[src/rtl/pc_seq_pkg.sv]
// Shared types and default sizes for the program-counter sequencer.
package pc_seq_pkg;

  // Sequencer states; the top exposes the current one on a debug output.
  typedef enum logic [1:0] {
    IDLE   = 2'd0,
    RUN    = 2'd1,
    HALTED = 2'd2
  } state_t;

  localparam int PC_W_DEF    = 10;
  localparam int LUT_AW_DEF  = 9;
  localparam int CNT_W_DEF   = 16;
  localparam int BOOT_PC_DEF = 0;

endpackage

[src/rtl/pc_branch_sequencer.sv]
// Program-counter sequencer: owns the PC, drives the branch-target LUT
// address, and reports halt/fault completion plus a retired-instruction count.
//
// Handshake: Start is a one-cycle pulse honoured only in IDLE or HALTED; it
// moves the sequencer to RUN on the next edge and clears Done/Fault/RetireCnt.
// Running is high while in RUN. On leaving RUN exactly one of Done (HaltReq)
// or Fault (unmapped branch or PC overflow) is raised and held until the next
// accepted Start. Start while running is ignored.
module pc_branch_sequencer
  import pc_seq_pkg::*;
#(
  parameter int PC_W    = PC_W_DEF,
  parameter int LUT_AW  = LUT_AW_DEF,
  parameter int BOOT_PC = BOOT_PC_DEF,
  parameter int CNT_W   = CNT_W_DEF
) (
  input  logic              Clk,
  input  logic              Reset_n,
  input  logic              Start,
  input  logic              Stall,
  input  logic              BranchEn,
  input  logic              BranchTaken,
  input  logic [LUT_AW-1:0] BranchIdx,
  input  logic              HaltReq,
  output logic [LUT_AW-1:0] LutAddr,
  input  logic [PC_W-1:0]   LutTarget,
  output logic [PC_W-1:0]   PC,
  output logic              Running,
  output logic              Done,
  output logic              Fault,
  output logic [CNT_W-1:0]  RetireCnt,
  output state_t            StateDbg
);

  localparam logic [PC_W-1:0] BOOT = PC_W'(BOOT_PC);
  localparam logic [PC_W-1:0] PC_MAX = '1;

  state_t           state, state_n;
  logic [PC_W-1:0]  pc_n;
  logic             done_n, fault_n;
  logic [CNT_W-1:0] cnt_n, cnt_inc;

  // The LUT is addressed straight from the instruction field, zero latency.
  assign LutAddr  = BranchIdx;
  assign Running  = (state == RUN);
  assign StateDbg = state;
  assign cnt_inc  = (RetireCnt == '1) ? RetireCnt : RetireCnt + 1'b1;

  // Next-state / next-PC selection; LutTarget is only looked at on a taken branch.
  always_comb begin
    state_n = state;
    pc_n    = PC;
    done_n  = Done;
    fault_n = Fault;
    cnt_n   = RetireCnt;
    case (state)
      RUN: begin
        if (Stall) begin
          // hold everything
        end else if (HaltReq) begin
          state_n = HALTED;
          done_n  = 1'b1;
          cnt_n   = cnt_inc;
        end else if (BranchEn && BranchTaken) begin
          if (LutTarget == '0) begin
            state_n = HALTED;
            fault_n = 1'b1;
          end else begin
            pc_n  = LutTarget;
            cnt_n = cnt_inc;
          end
        end else if (PC == PC_MAX) begin
          state_n = HALTED;
          fault_n = 1'b1;
        end else begin
          pc_n  = PC + 1'b1;
          cnt_n = cnt_inc;
        end
      end
      default: begin
        if (Start) begin
          state_n = RUN;
          pc_n    = BOOT;
          done_n  = 1'b0;
          fault_n = 1'b0;
          cnt_n   = '0;
        end
      end
    endcase
  end

  // State, PC, completion flags and retire counter.
  always_ff @(posedge Clk or negedge Reset_n) begin
    if (!Reset_n) begin
      state     <= IDLE;
      PC        <= BOOT;
      Done      <= 1'b0;
      Fault     <= 1'b0;
      RetireCnt <= '0;
    end else begin
      state     <= state_n;
      PC        <= pc_n;
      Done      <= done_n;
      Fault     <= fault_n;
      RetireCnt <= cnt_n;
    end
  end

endmodule
[config.mk]
export PLATFORM = asap7
export DESIGN_NAME = pc_branch_sequencer
export DESIGN_NICKNAME = d
export VERILOG_FILES = /design/src/rtl/pc_seq_pkg.sv /design/src/rtl/pc_branch_sequencer.sv
export SDC_FILE = /design/constraint.sdc
export NUM_CORES = 1
export LEC_CHECK = 0
export ABC_AREA = 1
export BUFFER_PORTS_ARGS = -buffer_cell BUFx2_ASAP7_75t_R
export CAP_MARGIN = 10
export CORE_ASPECT_RATIO = 0.75
export CORE_MARGIN = 1
export CORE_UTILIZATION = 60
export CORNER = TC
export DETAILED_ROUTE_END_ITERATION = 8
export PLACE_DENSITY = 0.87
export SETUP_SLACK_MARGIN = 15.0
export SYNTH_ARGS = -nofsm -noshare
export SYNTH_HDL_FRONTEND = slang
export SYNTH_SLANG_ARGS = --single-unit
[constraint.sdc]
# times in ps, capacitances in fF
create_clock -name Clk -period 790 [get_ports Clk]
set_clock_uncertainty 5 [all_clocks]
set_input_delay 118.5 -clock Clk [delete_from_list [all_inputs] [get_ports Clk]]
set_output_delay 118.5 -clock Clk [all_outputs]
set_load 2 [all_outputs]
==> impl_metrics.yaml, run 1 <==
pwr:
  p_total_uw: 182
  p_sw_frac: 0.521
  pwr-share-seq: 0.303
  p_sw_uw: 94.8
  ir_worst_vdd_uv: 2120
  pwr_density_cell_nw_per_um2: 4390
  leakagePower_uw: 0.0303
  pwr-share-comb: 0.560
  internal_power_uw: 87.1
  clkPwrFrac: 0.137
global_routing:
  globalRouteOverflowTotal: 0
  grt_pass1_vias: 2524
  grt_max_degree: 31
  grt_pass1_wl_um: 1140
  grt_util_all_layers: 0.0909
timing:
  post-route-period-util: 0.492
  rsz0062_at_grt: "no"
  relSlewSlack: 0.384
  fin_hold_ws_ps: 62.3
  fmax_ghz: 2.57
  setup_viol: 0
  setup_tns_ps: 0
  layout_min_cycle_time_ps: 389
  hold_viol: 0
  worst_slew_pin_slew_ps: 197
  slew_violations: 0
layout:
  diodes: 0
  area_growth_pct: 14.6
  drive_gt1_frac: 0.226
  final_nets: 381
  stdcell_count: 402
detailed_routing:
  first_pass_iters: 4
  vias: 2753
  drc: 0
  routedWlPerCell_um: 1.69
  via_per_inst: 6.85
  wl_um: 681
  ant_nets: 0
  first_iter_violations: 57
min_path:
  hold_class: "reg -> reg"
yosys:
  yosys_warnings: 1
  syn_inst: 289
  yosysTopAreaCellShare: 0.315
  seq_area_frac_synth: 0.315
  syn_area_um2: 36.2
  synth.area.top_cells: "DFFASRHQNx1 (31%), OAI21x1 (20%), NOR2x1 (7.5%)"
  synth_cell_types: 25
  ys_seq_elements: 30
  synth_area_leader_cell: "DFFASRHQNx1"
  synth.avg_cell_area_um2: 0.125
die:
  core_area_um2: 57.7
  die_w_um: 11.0
  dieArea_um2: 95.6
  initial_core_util: 0.626
  die_h_um: 8.72
  pin_count: 66
  rows: 24
setup_path:
  cp.arrival_ps: 265
  critPathCapture: "Running"
  crit_path_start: "StateDbg[1]$_DFFE_PN0P_"
  path_buf_inv: 2
  cpMaxStageDelayCell: "DFFASRHQNx1"
  criticalPathCategory: "reg -> out"
  start_kind: "flip-flop"
  path_max_fanout: 14
  path_delay_family: "flip-flops"
  cp.required_ps: 667
  reg2reg_slack_ps: 415
  critical_path_depth: 3
  crit_chain: "INVx2, NOR2x1, BUFx2"
  r2r_cells: 8
  worstReg2RegEnd: "PC[7]$_DFFE_PN0P_"
  worstReg2RegStart: "StateDbg[0]$_DFFE_PN0P_"
  end_kind: "output port"
  max_stage_delay_ps: 76
cts:
  cts.sinks: 30
  clockBufferDepth: 2
  cts_tree: "done"
  numCtsBuffers: 5
  clk-insertion-delay-late_ps: 50
  clkTransAtPathRegs_ps: 27
  cts_root_buf: "BUFx2"
  cts.repair.resized: 0
  htree_levels: 2
  ctsHoldBuffers: 0
  cts_setup_buffers: 0
place:
  dpl.hpwl_um: 537
  post-place-cells: 396
  port_buffers: 47
  gp_congestion: 0.566
job:
  drv_cap: 0
status:
  status: "complete, no violations"
[sequential cells by signal, indices dropped and copies added (netlist names)]
name       flops
StateDbg       2
RetireCnt     16
PC            10
Done           1
Fault          1
[stage by stage]
step / setup slack, ps / cell area [µm²] / util
2_1_floorplan: 449 / 37.4 / -
3_3_place_gp: 367 / 40.9 / 0.709
3_5_place_dp: 358 / 40.9 / 0.709
4_1_cts: 400 / 41.5 / 0.718
5_1_grt: 390 / 41.5 / 0.718
6_report: 401 / 41.5 / 0.718
[per-layer routing]
| metal | GRT usage | wire length [µm] | up-vias |
|---|---|---|---|
| M7 | 0 | 0 | - |
| M4 | 0.0274 | 74 | 56 |
| M6 | 0 | 0 | 0 |
| M5 | 0.0372 | 38 | 0 |
| M3 | 0.166 | 313 | 201 |
| M1 | - | - | 1045 |
| M2 | 0.215 | 255 | 1451 |
[layout make-up]
class / instances / area (µm²)
flip-flops and latches: 30 / 11.4
fillers: 350 / 16.3
repair buffers: 47 / 3.43
well taps: 48 / 1.40
clock buffers: 6 / 0.539
tie cells: 30 / 1.31
multi-input cells: 204 / 21.8
inverters: 37 / 1.65
[logic make-up after synthesis]
logic type,share of synthesized area
AO/OA/AOI/OAI,0.323
flip-flops,0.315
AND/OR/NAND/NOR,0.261
XOR/XNOR,0.0177
other,0.00121
buffers and inverters,0.0827
[cell usage after synthesis]
master,count
OAI21x1,62
INVx1,35
NOR2x1,31
DFFASRHQNx1,30
AO21x1,27
NAND2x1,26
BUFx2,14
AOI21x1,10
AND2x2,7
AND3x1,6
NAND3x1,6
NAND2x2,5
OA21x2,5
NOR2x2,4
NOR3x1,4
XOR2x2,4
AND4x1,2
AOI22x1,2
BUFx3,2
INVx2,2
AO32x1,1
BUFx6f,1
OR3x1,1
OR4x1,1
TIEHIx1,1
[cells in the final DEF (no fill, tap or decap), drive strengths merged, types with 2 or more instances in the layout]
master     netlist  routed
NOR3             4       4
OA21             5       5
AOI22            2       2
NOR2            35      35
INV             37      37
NAND2           31      31
XOR2             4       4
NAND3            6       6
BUF             17      53
AND4             2       2
AOI21           10      10
TIEHI            1      30
AND2             7       7
DFFASRHQN       30      30
AO21            27      27
AND3             6       6
OAI21           62      62
[power by group through the flow]
stage	logic (µW)	registers [µW]	clock network (µW)
after floorplan	85.5	54.9	0
after global placement	101	55.8	0
after detailed placement	102	56.2	0
after CTS	102	55.1	25.4
after global routing	107	55.9	26.6
final	102	55.1	25.0
[worst min path at each step]
stage / start / slack (ps) / endpoint / cells past startpoint
3_5_place_dp: StateDbg[1]$_DFFE_PN0P_ / 64 / StateDbg[1]$_DFFE_PN0P_ / 1
4_1_cts: StateDbg[1]$_DFFE_PN0P_ / 63 / StateDbg[1]$_DFFE_PN0P_ / 1
3_3_place_gp: StateDbg[1]$_DFFE_PN0P_ / 63 / StateDbg[1]$_DFFE_PN0P_ / 1
5_1_grt: StateDbg[1]$_DFFE_PN0P_ / 65 / StateDbg[1]$_DFFE_PN0P_ / 1
6_report: StateDbg[1]$_DFFE_PN0P_ / 62 / StateDbg[1]$_DFFE_PN0P_ / 1
2_1_floorplan: StateDbg[1]$_DFFE_PN0P_ / 60 / StateDbg[1]$_DFFE_PN0P_ / 1
No activity file was read; power rests on OpenSTA's default activity.
==> run 2: changes to the inputs <==
--- a/config.mk
+++ b/config.mk
@@ -10,10 +10,10 @@
 export CAP_MARGIN = 10
 export CORE_ASPECT_RATIO = 0.75
 export CORE_MARGIN = 1
-export CORE_UTILIZATION = 60
+export CORE_UTILIZATION = 50
 export CORNER = TC
 export DETAILED_ROUTE_END_ITERATION = 8
-export PLACE_DENSITY = 0.87
+export PLACE_DENSITY = 0.78
 export SETUP_SLACK_MARGIN = 15.0
 export SYNTH_ARGS = -nofsm -noshare
 export SYNTH_HDL_FRONTEND = slang
==> constraint.sdc (replaced) <==
# times in ps, capacitances in fF
create_clock -name Clk -period 326 [get_ports Clk]
set_clock_uncertainty 5 [all_clocks]
set_input_delay 48.9 -clock Clk [delete_from_list [all_inputs] [get_ports Clk]]
set_output_delay 48.9 -clock Clk [all_outputs]
set_load 2 [all_outputs]
==> impl_metrics.yaml, run 2 (synthesis results as in run 1) <==
status:
  status: "complete, no violations"
detailed_routing:
  routedWlPerCell_um: 1.62
  wl_m2_um: 268
  first_pass_iters: 3
  drc: 0
  wl_m4_um: 64
  vias: 2715
  wl_um: 676
  route.m3.wl_um: 313
  via_per_inst: 6.51
  ant_nets: 0
  first_iter_violations: 27
die:
  rows: 26
  dieArea_um2: 111
  initial_core_util: 0.527
  core_area_um2: 68.6
  die_w_um: 11.8
  die_h_um: 9.36
  pin_count: 66
cts:
  clkTransAtPathRegs_ps: 31
  htree_levels: 2
  cts_root_buf: "BUFx2"
  cts.sinks: 30
  clk-insertion-delay-late_ps: 51
  cts.repair.resized: 1
  cts_tree: "done"
  cts_setup_buffers: 0
  clockBufferDepth: 2
  numCtsBuffers: 5
  ctsHoldBuffers: 0
layout:
  final_common_cell: "OAI21x1"
  stdcell_count: 417
  diodes: 0
  area_growth_pct: 18.6
  largest_reg_flops: 16
  regMostFlops: "RetireCnt"
  fin_area_um2: 42.9
  nFillCells: 418
  drive_gt1_frac: 0.255
  final_cell_mix: "OAI21x1 (62), BUFx2 (52), INVx1 (35)"
  final_nets: 390
global_routing:
  grt_util_all_layers: 0.0784
  grt_pass1_vias: 2519
  globalRouteOverflowTotal: 0
  grt_max_degree: 31
  grt_pass1_wl_um: 1130
setup_path:
  crit_path_start: "StateDbg[1]$_DFFE_PN0P_"
  path_max_fanout: 8
  criticalPathCategory: "reg -> out"
  cp.arrival_ps: 248
  cp.required_ps: 272
  start_kind: "flip-flop"
  end_kind: "output port"
  worstReg2RegStart: "RetireCnt[2]$_DFFE_PN0P_"
pwr:
  p_sw_uw: 239
  leakagePower_uw: 0.0322
  pwr_density_cell_nw_per_um2: 11200
  clkPwrFrac: 0.167
  p_sw_frac: 0.497
  internal_power_uw: 242
  ir_worst_vdd_uv: 4560
  pwr-share-seq: 0.274
  pwr-share-comb: 0.560
timing:
  post-route-period-util: 0.927
  worst_slew_pin_slew_ps: 134
  hold_viol: 0
  layout_min_cycle_time_ps: 302
  setup_tns_ps: 0
  slew_violations: 0
  fin_hold_ws_ps: 9.71
  setup_viol: 0
  rsz0062_at_grt: "no"
  fmax_ghz: 3.31
  relSlewSlack: 0.581
min_path:
  hold_class: "in -> async"
place:
  post_dp_cell_area_um2: 41.9
  gp_congestion: 0.590
  post-place-cells: 409
  dpl.hpwl_um: 551
  port_buffers: 47
job:
  drv_cap: 0
## run 2: changes by cell type in the layout (fill, tap and decap cells not counted), sizes merged
cell and change:
BUF +10, INV +1
## run 2: final timing paths
check                                                end  slack [ps]  cells after the start
worst max-delay path                             Running          24                      4
worst min-delay path            RetireCnt[5]$_DFFE_PN0P_          10                      1
worst max register to register  RetireCnt[4]$_DFFE_PN0P_          26                      8
worst min register to register   StateDbg[1]$_DFFE_PN0P_          61                      1
max in group asynchronous              PC[2]$_DFFE_PN0P_         273                      1
min in group Clk                       PC[3]$_DFFE_PN0P_          13                      3
## run 2: critical path, stage by stage (launching register included)
cell         delay [ps]
DFFASRHQNx1          78
INVx2                23
NOR2x2               26
BUFx3                38
BUFx2                29
## run 2: per-layer routing
metal,track usage,part of all wire,vias to the layer above
M5,0.0270,0.044,0
M3,0.140,0.46,133
M4,0.0269,0.095,58
M7,0,0,-
M1,-,-,1065
M2,0.192,0.40,1459
M6,0,0,0
## run 2: through the flow
stage               worst slack, ps  power [µW]  utilization
CTS                            23.9         485        0.624
detailed placement             26.9         403        0.611
global placement               32.5         401        0.611
finish                         23.9         482        0.625
global route                   15.8         501        0.625
floorplan                      17.4         340            -
## run 2: area by class of cell
| type | count | area, µm² | area share |
|---|---|---|---|
| Inverter | 37 | 1.65 | 0.0384 |
| Multi-Input combinational cell | 204 | 21.9 | 0.510 |
| Tap cell | 52 | 1.52 | 0.0354 |
| Clock buffer | 7 | 0.744 | 0.0173 |
| Tie cell | 30 | 1.31 | 0.0306 |
| Sequential cell | 30 | 11.4 | 0.265 |
| Timing Repair Buffer | 56 | 4.33 | 0.101 |
| Clock inverter | 1 | 0.0875 | 0.00204 |
## run 2: power by group through the flow
stage	Clock (µW)	Combinational, µW	Sequential, µW
floorplan	0	207	133
finish	80.2	270	132
global placement	0	267	133
CTS	82.0	271	132
detailed placement	0	269	134
global route	84.8	283	134
